`src/rtl/monitor_channel.sv`:
```
// One check channel: latches its address/expected byte during reset and
// tracks whether the most recent write to that address carried the expected value.
module monitor_channel #(
  parameter int ADDR_WIDTH = 16,
  parameter int DATA_WIDTH = 8
) (
  input  logic                  clk,
  input  logic                  reset,
  input  logic                  active,
  input  logic                  cfg_en,
  input  logic [ADDR_WIDTH-1:0] cfg_addr,
  input  logic [DATA_WIDTH-1:0] cfg_val,
  input  logic [ADDR_WIDTH-1:0] bus_addr,
  input  logic [DATA_WIDTH-1:0] bus_wdata,
  input  logic                  bus_we,
  output logic                  hit,
  output logic                  hit_match,
  output logic                  hit_mismatch,
  output logic                  matched
);

  logic                  en_q, en_d;
  logic [ADDR_WIDTH-1:0] addr_q, addr_d;
  logic [DATA_WIDTH-1:0] val_q, val_d;
  logic                  matched_q, matched_d;

  always_comb begin
    en_d         = en_q;
    addr_d       = addr_q;
    val_d        = val_q;
    hit          = active && en_q && bus_we && (bus_addr == addr_q);
    hit_match    = hit && (bus_wdata == val_q);
    hit_mismatch = hit && (bus_wdata != val_q);
    matched_d    = matched_q;
    if (reset) begin
      en_d      = cfg_en;
      addr_d    = cfg_addr;
      val_d     = cfg_val;
      matched_d = 1'b0;
    end else if (hit_match) begin
      matched_d = 1'b1;
    end else if (hit_mismatch) begin
      matched_d = 1'b0;
    end
  end

  always_ff @(posedge clk) begin
    en_q      <= en_d;
    addr_q    <= addr_d;
    val_q     <= val_d;
    matched_q <= matched_d;
  end

  assign matched = matched_q;

endmodule

```
`config.mk`:
```
export PLATFORM = asap7
export DESIGN_NAME = monitor_channel
export DESIGN_NICKNAME = d
export VERILOG_FILES = /design/src/rtl/monitor_channel.sv
export SDC_FILE = /design/constraint.sdc
export NUM_CORES = 1
export LEC_CHECK = 0
export BUFFER_PORTS_ARGS = -buffer_cell BUFx2_ASAP7_75t_R
export CAP_MARGIN = 10
export CORE_UTILIZATION = 40
export CORNER = TC
export DETAILED_ROUTE_END_ITERATION = 8
export GPL_TIMING_DRIVEN = 0
export PLACE_DENSITY = 0.68
export SYNTH_ARGS = -nofsm -noshare
export SYNTH_HDL_FRONTEND = slang
export SYNTH_SLANG_ARGS = --single-unit
```
`constraint.sdc`:
```
# times in ps, capacitances in fF
create_clock -name clk -period 420 [get_ports clk]
set_clock_uncertainty 20 [all_clocks]
set_input_delay 126 -clock clk [delete_from_list [all_inputs] [get_ports clk]]
set_output_delay 126 -clock clk [all_outputs]
set_load 0.5 [all_outputs]
```
`asap7_excerpts/config.mk`:
```
# From asap7/config.mk (excerpt)
# A value set with ?= is a default, which the design's own settings replace.
export DONT_USE_CELLS          = *x1p*_ASAP7* *xp*_ASAP7*
export DONT_USE_CELLS          += SDF* ICG*
export IO_PLACER_H             ?= M4
export IO_PLACER_V             ?= M5
export PLACE_DENSITY ?= 0.60
export MIN_ROUTING_LAYER       ?= M2
export MIN_CLK_ROUTING_LAYER   ?= M4
export MAX_ROUTING_LAYER       ?= M7
```
`asap7_excerpts/tech.lef`:
```
# From asap7/lef/asap7_tech_1x_201209.lef (excerpt)
LAYER M1
  TYPE ROUTING ;
  DIRECTION VERTICAL ;
  PITCH 0.036 ;
  WIDTH 0.018 ;
END M1
LAYER M2
  TYPE ROUTING ;
  DIRECTION HORIZONTAL ;
  WIDTH 0.018 ;
  PITCH 0.045 0.036 ;
END M2
LAYER M3
  TYPE ROUTING ;
  DIRECTION VERTICAL ;
  PITCH 0.036 ;
  WIDTH 0.018 ;
END M3
LAYER M4
  TYPE ROUTING ;
  DIRECTION HORIZONTAL ;
  PITCH 0.048 ;
  WIDTH 0.024 ;
END M4
LAYER M5
  TYPE ROUTING ;
  DIRECTION VERTICAL ;
  PITCH 0.048 ;
  WIDTH 0.024 ;
END M5
LAYER M6
  TYPE ROUTING ;
  DIRECTION HORIZONTAL ;
  PITCH 0.064 ;
  WIDTH 0.032 ;
END M6
LAYER M7
  TYPE ROUTING ;
  DIRECTION VERTICAL ;
  PITCH 0.064 ;
  WIDTH 0.032 ;
  TYPE ROUTING ;
  DIRECTION VERTICAL ;
END M7
# From asap7/lef/asap7sc7p5t_28_R_1x_220121a.lef (excerpt)
SITE asap7sc7p5t
  CLASS CORE ;
  SIZE 0.054 BY 0.270 ;
END asap7sc7p5t
```
`asap7_excerpts/setRC.tcl`:
```
# From asap7/setRC.tcl (excerpt)
# kohm/um and fF/um, for estimates until the routed wires are extracted.
set_layer_rc -layer M2 -resistance 4.62311E-02 -capacitance 1.84542E-01
set_layer_rc -layer M3 -resistance 3.63251E-02 -capacitance 1.53955E-01
set_layer_rc -layer M4 -resistance 2.03083E-02 -capacitance 1.89434E-01
set_layer_rc -layer M5 -resistance 1.93005E-02 -capacitance 1.71593E-01
set_layer_rc -layer M6 -resistance 1.18619E-02 -capacitance 1.76146E-01
set_layer_rc -layer M7 -resistance 1.25311E-02 -capacitance 1.47030E-01
set_wire_rc -signal -resistance 3.23151E-02 -capacitance 1.73323E-01
set_wire_rc -clock -resistance 5.13971E-02 -capacitance 1.44549E-01
```
`asap7_excerpts/cells.lib`:
```
/* Parts of the Liberty data used for synthesis and timing (excerpt, values as in the source).
   Cells: for some kinds of gate, the type with the most total area after synthesis of run 1. It
   also covers part of the worst setup path after synthesis of run 1. Delay tables are given for
   some arcs of that path, cut to the rows and columns near its slews and loads. Where several
   tables fit an arc's edges, the slowest sets its delay; tables that set no delay on this path are
   left out. Further tables are examples, with their first few index points only. All files have the
   units and conditions of the first. Other cells, attributes and tables are omitted. */
/* asap7/lib/NLDM/asap7sc7p5t_AO_RVT_TT_nldm_211120.lib.gz */
library (asap7sc7p5t_AO_RVT_TT_nldm_211120) {
  delay_model : table_lookup;
  capacitive_load_unit (1,ff);
  leakage_power_unit : "1pW";
  time_unit : "1ps";
  voltage_unit : "1V";
  nom_temperature : 25;
  nom_voltage : 0.7;
  operating_conditions (PVT_0P7V_25C) {
    process : 1;
    temperature : 25;
    voltage : 0.7;
  }
  power_lut_template (power_template_7x7_x1) {
    variable_1 : input_transition_time;
    variable_2 : total_output_net_capacitance;
  }
  cell (AO21x1_ASAP7_75t_R) {
    area : 0.08748;
    leakage_power () {
      value : 121.333;
    }
    pin (Y) {
      direction : output;
      function : "(A1 * A2) + (B)";
      max_capacitance : 46.08;
      internal_power () {
        related_pin : "B";
        when : "(!A1 * !A2)";
        rise_power (power_template_7x7_x1) {
          index_1 ("5, 10");
          index_2 ("0.72, 1.44, 2.88");
          values ( \
            "0.101072, 0.105126, 0.108445", \
            "0.096912, 0.100737, 0.104178" \
          );
        }
      }
    }
    pin (A1) {
      direction : input;
      capacitance : 0.556025;
    }
    pin (A2) {
      direction : input;
      capacitance : 0.57002;
    }
    pin (B) {
      direction : input;
      capacitance : 0.570737;
    }
  }
}
/* asap7/lib/NLDM/asap7sc7p5t_INVBUF_RVT_TT_nldm_220122.lib.gz */
library (asap7sc7p5t_INVBUF_RVT_TT_nldm_211120) {
  lu_table_template (delay_template_7x7_x1) {
    variable_1 : input_net_transition;
    variable_2 : total_output_net_capacitance;
  }
  cell (INVx2_ASAP7_75t_R) {
    area : 0.05832;
    pin (Y) {
      direction : output;
      function : "!A";
      max_capacitance : 92.16;
      timing () {
        related_pin : "A";
        timing_sense : negative_unate;
        timing_type : combinational;
        cell_rise (delay_template_7x7_x1) {
          index_1 ("20, 40");
          index_2 ("1.44, 2.88, 5.76");
          values ( \
            "11.0707, 14.8192, 20.7805", \
            "14.8689, 20.0835, 27.8112" \
          );
        }
      }
    }
    pin (A) {
      direction : input;
      capacitance : 1.19281;
    }
  }
}
/* asap7/lib/NLDM/asap7sc7p5t_SEQ_RVT_TT_nldm_220123.lib */
library (asap7sc7p5t_SEQ_RVT_TT_nldm_220123) {
  power_lut_template (passive_power_template_7x1) {
    variable_1 : input_transition_time;
  }
  cell (DFFHQNx1_ASAP7_75t_R) {
    area : 0.2916;
    leakage_power () {
      value : 229.737;
    }
    pin (QN) {
      direction : output;
      function : "IQN";
      max_capacitance : 46.08;
    }
    pin (CLK) {
      direction : input;
      capacitance : 0.474736;
      internal_power () {
        when : "(!D * !QN)";
        fall_power (passive_power_template_7x1) {
          index_1 ("5, 10, 20");
          values ( \
            "0.573837, 0.570405, 0.564506" \
          );
        }
      }
    }
    pin (D) {
      direction : input;
      capacitance : 0.558822;
    }
    ff (IQN,IQNN) {
      clocked_on : "CLK";
      next_state : "!D";
    }
  }
}
/* asap7/lib/NLDM/asap7sc7p5t_SIMPLE_RVT_TT_nldm_211120.lib.gz */
library (asap7sc7p5t_SIMPLE_RVT_TT_nldm_211120) {
  lu_table_template (delay_template_7x7_x1) {
    variable_1 : input_net_transition;
    variable_2 : total_output_net_capacitance;
  }
  cell (OR4x1_ASAP7_75t_R) {
    area : 0.10206;
    pin (Y) {
      direction : output;
      function : "(A) + (B) + (C) + (D)";
      max_capacitance : 46.08;
      timing () {
        related_pin : "A";
        timing_sense : positive_unate;
        timing_type : combinational;
        cell_fall (delay_template_7x7_x1) {
          index_1 ("5, 10, 20, 40");
          index_2 ("1.44, 2.88");
          values ( \
            "35.8419, 42.4204", \
            "36.6141, 43.2247", \
            "38.9533, 45.5377", \
            "44.657, 51.1899" \
          );
        }
      }
      timing () {
        related_pin : "D";
        timing_sense : positive_unate;
        timing_type : combinational;
        cell_fall (delay_template_7x7_x1) {
          index_1 ("10, 20, 40");
          index_2 ("0.72, 1.44, 2.88");
          values ( \
            "37.6846, 41.7428, 48.3407", \
            "39.549, 43.6281, 50.2253", \
            "42.9612, 47.0284, 53.5922" \
          );
        }
      }
    }
    pin (A) {
      direction : input;
      capacitance : 0.596175;
    }
    pin (B) {
      direction : input;
      capacitance : 0.551855;
    }
    pin (C) {
      direction : input;
      capacitance : 0.547777;
    }
    pin (D) {
      direction : input;
      capacitance : 0.567232;
    }
  }
  cell (OR5x1_ASAP7_75t_R) {
    area : 0.11664;
    pin (Y) {
      direction : output;
      function : "(A) + (B) + (C) + (D) + (E)";
      max_capacitance : 46.08;
      timing () {
        related_pin : "A";
        timing_sense : positive_unate;
        timing_type : combinational;
        cell_fall (delay_template_7x7_x1) {
          index_1 ("10, 20, 40");
          index_2 ("0.72, 1.44");
          values ( \
            "37.5952, 42.1319", \
            "39.6662, 44.2094", \
            "45.0645, 49.4377" \
          );
        }
      }
    }
    pin (A) {
      direction : input;
      capacitance : 0.516661;
    }
    pin (B) {
      direction : input;
      capacitance : 0.469667;
    }
    pin (C) {
      direction : input;
      capacitance : 0.468006;
    }
    pin (D) {
      direction : input;
      capacitance : 0.468636;
    }
    pin (E) {
      direction : input;
      capacitance : 0.505944;
    }
  }
  cell (XNOR2x1_ASAP7_75t_R) {
    area : 0.17496;
    pin (Y) {
      direction : output;
      function : "(A * B) + (!A * !B)";
      max_capacitance : 46.08;
      timing () {
        related_pin : "B";
        timing_sense : positive_unate;
        timing_type : combinational;
        when : "A";
        cell_fall (delay_template_7x7_x1) {
          index_1 ("5, 10");
          index_2 ("0.72, 1.44, 2.88");
          values ( \
            "17.3507, 19.8004, 24.2503", \
            "19.1761, 21.5968, 26.0556" \
          );
        }
      }
    }
    pin (A) {
      direction : input;
      capacitance : 1.51956;
    }
    pin (B) {
      direction : input;
      capacitance : 1.51635;
    }
  }
  cell (XOR2x2_ASAP7_75t_R) {
    area : 0.16038;
    leakage_power () {
      value : 239.295;
    }
    pin (Y) {
      direction : output;
      function : "(A * !B) + (!A * B)";
      max_capacitance : 92.16;
    }
    pin (A) {
      direction : input;
      capacitance : 0.920837;
    }
    pin (B) {
      direction : input;
      capacitance : 0.972031;
    }
  }
}
```
Yosys cells after proc, flatten, opt, wreduce, memory -nomap -nowiden

Cells that the tools add are included.

Flip-flop bits (word level): 26
Input port bits: 53
Output and inout bits: 4
Logic and storage cells: 15

Eq/ne operators: 3
Mux-type cells: 2
Reductions and logical operators: 6

Operators with widths:

| kind                 | number |
|---|---|
| 16-bit equality test | 1 |
| 8-bit equality test  | 1 |
| 8-bit != test        | 1 |
| 1-bit logical AND    | 5 |
| 1-bit 2-to-1 mux     | 2 |
| 2-bit nonzero test   | 1 |

Longest topological paths before layout

Gate-level depths: netlist of run 1.

Depth after elaboration: 6
Depth in mapped cells: 5
Mapped depth without buffers: 5

Worst setup path after synthesis of run 1

No wires, ideal clock.

Path type: input to output
Start: in bus_wdata[3]
End: out hit_match
Arrival: 270.2 ps
Required time: 274.0 ps
Slack: 3.8 ps
Cell stages on the path: 5
Path buffers: 0
Cells stage by stage: XNOR2x1 -> OR4x1 -> OR5x1 -> OR4x1 -> INVx2

Longest elaborated chain between the ends: 2

Ends and longest elaborated chain:

| what                | line | RTL |
|---|---|---|
| from (decl)         | 14   | `input logic [DATA_WIDTH-1:0] bus_wdata,` |
| 8-bit equality test | 32   | `hit_match = hit && (bus_wdata == val_q);` |
| 1-bit logical AND   | 32   |  |
| to (decl)           | 17   | `output logic hit_match,` |

Every way passes these cells.

Worst setup path after layout of run 1

Ends and elaborated chain as after synthesis.

Use of the excerpt's cells after synthesis of run 1

Cells by type:

| cell             | number | area (sq um) |
|---|---|---|
| DFFHQNx1         | 26     | 7.582 |
| AO21x1           | 26     | 2.274 |
| XOR2x2           | 14     | 2.245 |
| XNOR2x1          | 4      | 0.700 |
| OR4x1            | 2      | 0.204 |
| OR5x1            | 1      | 0.117 |
| INVx2            | 1      | 0.058 |
| other types (12) | 52     | 4.899 |
| all cells        | 126    | 18.079 |

Cell delays on the worst setup path before layout of run 1

No wires, ideal clock.

Path type: input to output
Input arrival: 126.0 ps

Arc by arc:

| cell    | pins   | edge in and out | slew at the input (ps) | load (fF) | arc delay (ps) | arrival at the output (ps) |
|---|---|---|---|---|---|---|
| XNOR2x1 | B to Y | fall to fall    | 0.0                    | 0.57      | 15.0           | 141.0 |
| OR4x1   | D to Y | fall to fall    | 12.2                   | 0.52      | 36.9           | 177.9 |
| OR5x1   | A to Y | fall to fall    | 12.6                   | 1.06      | 40.3           | 218.2 |
| OR4x1   | A to Y | fall to fall    | 18.8                   | 2.30      | 42.6           | 260.8 |
| INVx2   | A to Y | fall to rise    | 24.9                   | 0.50      | 9.3            | 270.2 |

Arrival: 270.2 ps
Required time: 274.0 ps
Slack: 3.8 ps

==> results.yml, run 1 <==
outcome:
  status: "finished with violations"
  violations: "negative setup slack"
synth:
  yosysWarnings: 1
  avgSynthCellArea_sq_um: 0.143
  yosysTopAreaCell: "DFFHQNx1"
  syn_inst: 126
  yosys_most_used_dff: "DFFHQNx1"
  ys_ff_latch: 26
  synth_area_sq_um: 18.1
  synth_area_leaders: "DFFHQNx1 42%, AO21x1 13%, XOR2x2 12%"
  syn_nets: 179
  ys_top_cells_by_count: "26 x AO21x1, 26 x DFFHQNx1, 25 x NOR2x1"
  yosys.cell_types.count: 19
  yosysTopAreaCellShare_pct: 41.9
  async_flop_share_pct: 0
  ys_seq_area_share_pct: 41.9
sta:
  setup_ws_ps: -31.9
  rsz0062_at_grt: "true"
  worst_pin_slew_ps: 59.7
  slew_viol_final: 0
  post-route-period-util_pct: 108
  relSlewSlack_pct: 81.3
  setup_viol: 2
  hold_viol_final: 0
  fin_crit_ps: 452
  max_freq_ghz: 2.21
  fin_tns_setup_ps: -37.5
drt:
  drtAntennaViolNets: 0
  drt_iter0_markers: 30
  via_per_inst: 5.38
  drc_errors: 0
  first_pass_iters: 3
  route.vias.total: 1265
  wl_per_cell_um: 1.59
  routed_wl_um: 374
clock_network:
  cts_tree: "built"
  clockBufferDepth: 2
  ctsHoldBuffers: 0
  clkTransAtPathRegs_ps: 42
  cts_buffers: 3
  clockRootBuffer: "BUFx2"
  clkSinkCount: 26
  cts_max_level: 1
  clk_latency_ps: 50
die:
  die_h_um: 8.72
  pin_count: 57
  die_area_sq_um: 76.1
  rows: 24
  die_w_um: 8.72
  start_util_pct: 41.7
  core_area_sq_um: 43.4
cells_and_area:
  n_antenna_cell: 0
  drive_gt1_share_pct: 47.6
  finalNonFillerCells: 235
  fin_util_pct: 57.2
  nNetsFinal: 241
  synthToLayoutAreaGrowth_pct: 37.3
global_routing:
  grt_overflow: 0
  grt_max_degree: 15
  grt_pass1_vias: 1404
  grt_pass1_wl_um: 612
  grtUsageTotal_pct: 6.41
placed_design:
  finalWeightedCongestion: 0.520
  dp.cells: 229
  portBuffers: 55
  pre_cts_ws_ps: -42.7
  hpwl_um: 303
flow_run:
  drv_cap: 0
critical_path:
  start_kind: "input port"
  crit_arrival_ps: 306
  crit_fanout: 2
  end_kind: "output pin"
  crit_top_cell: "OR4x1"
  cpMaxStageDelayCell: "OR5x1"
  path_class: "input port to output pin"
  required_ps: 274
  slowest_delay_ps: 42
  cp_cell_sequence: "BUFx12f -> XNOR2x1 -> OR4x1 -> OR5x1 -> OR4x1 -> INVx2 -> BUFx3"
power:
  irDropWorstVdd_mv: 1.41
  fin_total_pwr_uw: 157
  power_density_nw_per_um2: 6330
  p_leak_nw: 20.1
min_path:
  worstHoldPathType: "flop to flop"
==> layout by cell type, fill, tap and decap left out, drive strengths merged <==
cell type / n
AND3: 2
AND2: 2
NOR3: 1
XOR2: 14
DFFHQN: 26
AND4: 4
AOI21: 1
OR5: 1
BUF: 67
OR4: 2
AOI22: 1
INV: 4
NOR2: 25
XNOR2: 8
AO21: 26
OA22: 1
NAND2: 2
==> per-stage QoR <==
stage	area, sq um	hold WS (ps)
final	24.8	47.3
after global routing	24.8	51.6
after CTS	24.4	48.2
after detailed placement	23.5	49.0
after global placement	23.5	46.6
after floorplan	18.1	44.3
==> report_power, final <==
| group | internal [mW] | switching (mW) |
|---|---|---|
| clock | 0.0118 | 0.0215 |
| combinational | 0.0262 | 0.0127 |
| sequential | 0.0791 | 0.00589 |
==> worst max-delay path: cells and delay by family <==
kind	cells	cell delay, ps
AND/OR/NAND/NOR	3	122
buffers and inverters	3	39
XOR/XNOR	1	18
==> layout make-up <==
type                       instances  area [sq um]
sequential                        26          7.58
clock buffer                       4         0.335
buffer                             6         0.437
timing repair buffer              57          5.00
fill                             251          18.6
inverter                           4         0.190
tap                               48          1.40
multi-input combinational         90          9.87
==> path summary, 6_finish.rpt <==
check	to	cells after the start	startpoint	slack, ps
hold / removal	matched	2	matched	47
setup / recovery	hit_match	7	bus_wdata[3]	-32
hold reg to reg	matched	2	matched	47
setup reg to reg	matched	7	val_q[3]	120
==> flip-flops by register name (all words and copies together), names as in the netlist <==
name     cells
addr_q      16
val_q        8
en_q         1
matched      1
==> layer usage <==
metal / GRT usage (%) / wire (um)
M4: 2.09 / 31
M5: 5.22 / 46
M3: 12.2 / 164
M6: 0 / 0
M2: 12.1 / 131
M7: 0 / 0
==> repair_timing <==
action / CTS / global route
pin swaps: 3 / 8
gates resized for setup: 13 / 13
setup endpoints to repair: 2 / 2
setup buffers: 1 / 1
==> kinds of logic after synthesis <==
family	count (synthesis)	share of synthesized area, %
AND/OR/NAND/NOR	39	19.9
AO/OA/AOI/OAI	29	14.8
buffers and inverters	10	3.47
XOR/XNOR	22	19.8
flip-flops	26	41.9
Power figures use the tool's default switching activity.
==> run 2: changes to the inputs <==
Settings changed: ABC_AREA set to 1, CORE_MARGIN set to 1.2, PLACE_DENSITY 0.68 to 0.65.
==> results.yml, run 2 <==
sta:
  fin_crit_ps: 415
  worst_pin_slew_ps: 62.4
  relSlewSlack_pct: 80.5
  slew_viol_final: 0
  hold_viol_final: 0
  fin_tns_setup_ps: 0
  max_freq_ghz: 2.41
  setup_viol: 0
  post-route-period-util_pct: 98.9
global_routing:
  grt_pass1_wl_um: 767
  grt_max_degree: 15
  grt_pass1_vias: 1787
  grt_overflow: 0
  grtUsageTotal_pct: 5.66
critical_path:
  r2r_cells: 8
  path_class: "input port to output pin"
  start_kind: "input port"
  cp_cell_sequence: "BUFx2 -> XOR2x2 -> AND4x2 -> NAND3x2 -> NOR3x1 -> BUFx3"
  cpMaxStageDelayCell: "AND4x2"
  end_kind: "output pin"
  crit_fanout: 3
  crit_arrival_ps: 269
  required_ps: 274
  slowest_delay_ps: 43
cells_and_area:
  final_common_cell: "BUFx2"
  regMostFlops: "addr_q"
  synthToLayoutAreaGrowth_pct: 30.9
  ff_latch_area_sq_um: 7.61
  fin_util_pct: 55.0
  multiInputGateArea_sq_um: 16.0
  top_regs: "addr_q x16, val_q x8"
  n_antenna_cell: 0
  drive_gt1_share_pct: 41.2
  fillCellCount: 368
  layout_common_cells: "51 x BUFx2, 45 x NOR2x1, 25 x AO21x1"
  largest_reg_flops: 16
  nNetsFinal: 316
drt:
  drc_errors: 0
  wl_per_cell_um: 1.51
  drt_iter0_markers: 37
  drtAntennaViolNets: 0
  route.vias.total: 1752
  via_per_inst: 5.51
  routed_wl_um: 479
  first_pass_iters: 2
synth:
  yosysTopAreaCell: "DFFHQNx1"
  yosysWarnings: 1
  ys_ff_latch: 26
  ys_seq_area_share_pct: 30.5
  yosysTopAreaCellShare_pct: 30.5
  synth_most_common_cell: "NOR2x1"
  synth_area_sq_um: 24.9
  ys_top_cells_by_count: "45 x NOR2x1, 26 x DFFHQNx1, 25 x AO21x1"
  yosys.cell_types.count: 29
  synth_area_leaders: "DFFHQNx1 30%, NOR2x1 16%, AO21x1 8.8%"
  avgSynthCellArea_sq_um: 0.130
  syn_nets: 244
  async_flop_share_pct: 0
  yosys_most_used_dff: "DFFHQNx1"
  syn_inst: 191
die:
  rows: 28
  die_area_sq_um: 106
  die_w_um: 10.3
  start_util_pct: 42.0
  pin_count: 57
  die_h_um: 10.3
  core_area_sq_um: 59.2
clock_network:
  clkSinkCount: 26
  clockRootBuffer: "BUFx2"
  cts_max_level: 1
  clockBufferDepth: 2
  cts_tree: "built"
  cts_buffers: 3
  clkTransAtPathRegs_ps: 46
  clk_latency_ps: 52
power:
  power_density_nw_per_um2: 5760
  p_leak_nw: 24.6
  fin_total_pwr_uw: 188
  irDropWorstVdd_mv: 1.58
min_path:
  worstHoldPathType: "flop to flop"
  hold_path_depth: 3
flow_run:
  drv_cap: 0
placed_design:
  portBuffers: 54
  finalWeightedCongestion: 0.513
  hpwl_um: 394
outcome:
  status: "finished, final reports clean"
## run 2: changes by cell type in the layout (fill, tap and decap cells not counted), sizes merged, moves of 6 or more
cell,before,now
NOR2,25,47
NAND2,2,16
BUF,67,79
INV,4,16
NAND3,0,7
XOR2,14,8
## run 2: metrics by stage
| step | instances | hold WS (ps) | setup WS, ps | cell area [sq um] |
|---|---|---|---|---|
| detailed placement | 301 | 43.9 | -6.41 | 30.5 |
| global route | 318 | 47.9 | -0.226 | 32.6 |
| global placement | 301 | 43.7 | -6.08 | 30.5 |
| CTS | 307 | 43.4 | 0.465 | 31.2 |
| floorplan | 191 | 42.5 | 45.6 | 24.9 |
| finish | 318 | 42.4 | 4.51 | 32.6 |
## run 2: final cells by class
class / count / share of cell area (%)
inverter: 16 / 2.42
buffer: 8 / 2.24
tap: 56 / 5.01
clock buffer: 4 / 1.03
multi-input combinational: 141 / 49.2
timing repair buffer: 67 / 16.7
sequential: 26 / 23.4
## run 2: report_power, final
part	internal (mW)	total, mW	switching [mW]	leakage, nW
Combinational	0.0364	0.0665	0.0301	18.2
Clock	0.0118	0.0345	0.0228	0.341
Sequential	0.0792	0.0868	0.00756	6.07
Total	0.127	0.188	0.0604	24.6
## run 2: path summary, 6_finish.rpt
path / start / to / slack (ps)
worst max-delay path: bus_addr[12] / hit_mismatch / 5
worst min-delay path: matched / matched / 42
worst max register to register: addr_q[0] / matched / 184
worst min register to register: matched / matched / 42
## run 2: logic make-up (layout without fill, tap and decap cells)
| kind of cell | Yosys count | count (layout) | share of synthesized area (%) |
|---|---|---|---|
| xor+xnor | 20 | 20 | 13.5 |
| simple gates | 84 | 84 | 35.1 |
| flops | 26 | 26 | 30.5 |
| compound gates | 37 | 37 | 15.1 |
| buf+inv | 24 | 95 | 5.80 |
## run 2: layer usage
layer	part of all wire, %	vias to the layer above	routed length (um)	global-route usage [%]
M7	0	-	0	0
M2	42	899	200	12.6
M3	42	83	199	9.73
M1	-	736	-	-
M4	7.3	34	35	1.86
M6	0	0	0	0
M5	9.2	0	44	3.78
## run 2: worst max-delay path: cells and delay by family
kind	cells	cell delay [ps]
XOR/XNOR	1	35
buffers and inverters	2	35
AND/OR/NAND/NOR	3	72
## run 2: timing repair
item / in CTS / in global routing
resized for setup: 13 / 13
hold buffers: 0 / 0
setup buffers: 2 / 11
setup endpoints to repair: 3 / 3
pin swaps: 4 / 8
==> run 3: changes to the inputs <==
Settings changed: CTS_CLUSTER_SIZE set to 28, MAX_ROUTING_LAYER set to M5.
==> results.yml, run 3 (synthesis results as in run 2) <==
drt:
  routed_wl_um: 478
  drtAntennaViolNets: 0
  via_per_inst: 5.61
  wl_per_cell_um: 1.50
  drc_errors: 0
  drt_iter0_markers: 33
  route.vias.total: 1783
  first_pass_iters: 2
power:
  power_density_nw_per_um2: 5760
  irDropWorstVdd_mv: 1.57
  p_leak_nw: 24.6
clock_network:
  cts_max_level: 1
  clk_latency_ps: 51
  ctsHoldBuffers: 0
  cts_tree: "built"
  clkSinkCount: 26
  clkTransAtPathRegs_ps: 45
  clockBufferDepth: 2
  clockRootBuffer: "BUFx2"
  cts_buffers: 3
cells_and_area:
  top_regs: "addr_q x16, val_q x8"
  drive_gt1_share_pct: 41.2
  largest_reg_flops: 16
  regMostFlops: "addr_q"
  final_common_cell: "BUFx2"
  n_antenna_cell: 0
  nNetsFinal: 316
  synthToLayoutAreaGrowth_pct: 30.9
  fin_util_pct: 55.0
  layout_common_cells: "51 x BUFx2, 45 x NOR2x1, 25 x AO21x1"
  postLayoutCellArea_sq_um: 32.6
placed_design:
  portBuffers: 54
  placed_area_sq_um: 30.5
  hpwl_um: 394
  finalWeightedCongestion: 0.567
  pre_cts_ws_ps: -6.45
sta:
  hold_viol_final: 0
  relSlewSlack_pct: 80.4
  setup_viol: 0
  max_freq_ghz: 2.41
  post-route-period-util_pct: 98.8
  fin_tns_setup_ps: 0
  worst_pin_slew_ps: 62.8
  slew_viol_final: 0
  fin_crit_ps: 415
  setup_ws_ps: 4.84
  whs_ps: 42.3
global_routing:
  grt_max_degree: 15
  grt_overflow: 0
  grt_pass1_wl_um: 768
  grt_pass1_vias: 1777
  grtUsageTotal_pct: 7.35
critical_path:
  cp_cell_sequence: "BUFx2 -> XOR2x2 -> AND4x2 -> NAND3x2 -> NOR3x1 -> BUFx3"
  critPathTopFamily: "simple AND/OR/NAND/NOR gates"
  cpMaxStageDelayCell: "AND4x2"
  start_kind: "input port"
  cp_num_buf_inv: 2
  required_ps: 274
  path_class: "input port to output pin"
  crit_arrival_ps: 269
  crit_fanout: 3
  end_kind: "output pin"
  slowest_delay_ps: 42
die:
  pin_count: 57
  rows: 28
  die_w_um: 10.3
  die_area_sq_um: 106
  start_util_pct: 42.0
  core_area_sq_um: 59.2
  die_h_um: 10.3
outcome:
  status: "finished, final reports clean"
min_path:
  worstHoldPathType: "flop to flop"
flow_run:
  drv_cap: 0
[run 3: cell counts in the layout (fill, tap and decap cells not counted)]
Identical to the previous run, type by type.
[run 3: timing repair]
action	4_1_cts	5_1_grt
endpoints found under the setup margin	3	3
resized for setup	13	13
setup buffers	2	11
pin swaps	4	8
[run 3: stage by stage]
stage,std cells,total power [mW]
after floorplan,191,0.134
after global placement,301,0.148
after detailed placement,301,0.148
after CTS,307,0.182
after global routing,318,0.194
final,318,0.188
[run 3: final timing paths]
check,startpoint,to,slack (ps),cells past startpoint
setup / recovery,bus_addr[12],hit_mismatch,5,6
hold / removal,matched,matched,42,3
setup reg to reg,addr_q[0],matched,184,8
hold reg to reg,matched,matched,42,3
[run 3: where the power goes]
group          switching, mW  internal, mW
sequential           0.00755        0.0792
clock                 0.0225        0.0118
combinational         0.0301        0.0364
total                 0.0602         0.127
[run 3: area by class of cell]
cell class                 count  area, sq um
inverter                      16        0.787
clock buffer                   4        0.335
buffer                         8        0.729
fill                         368         26.6
sequential                    26         7.61
timing repair buffer          67         5.45
multi-input combinational    141         16.0
tap                           56         1.63
[run 3: metal layers]
metal,routed length [um],share of wire [%],track usage (%)
M5,41,8.6,3.62
M6,0,0,-
M4,33,6.9,1.64
M3,199,42,9.84
M2,204,43,12.8
M7,0,0,-
[run 3: tightest hold or removal path, delay by kind of cell, from the launching register on]
| family | cells | cell delay [ps] |
|---|---|---|
| AO/OA/AOI/OAI | 2 | 17 |
| flip-flops | 1 | 55 |
| buffers and inverters | 1 | 11 |
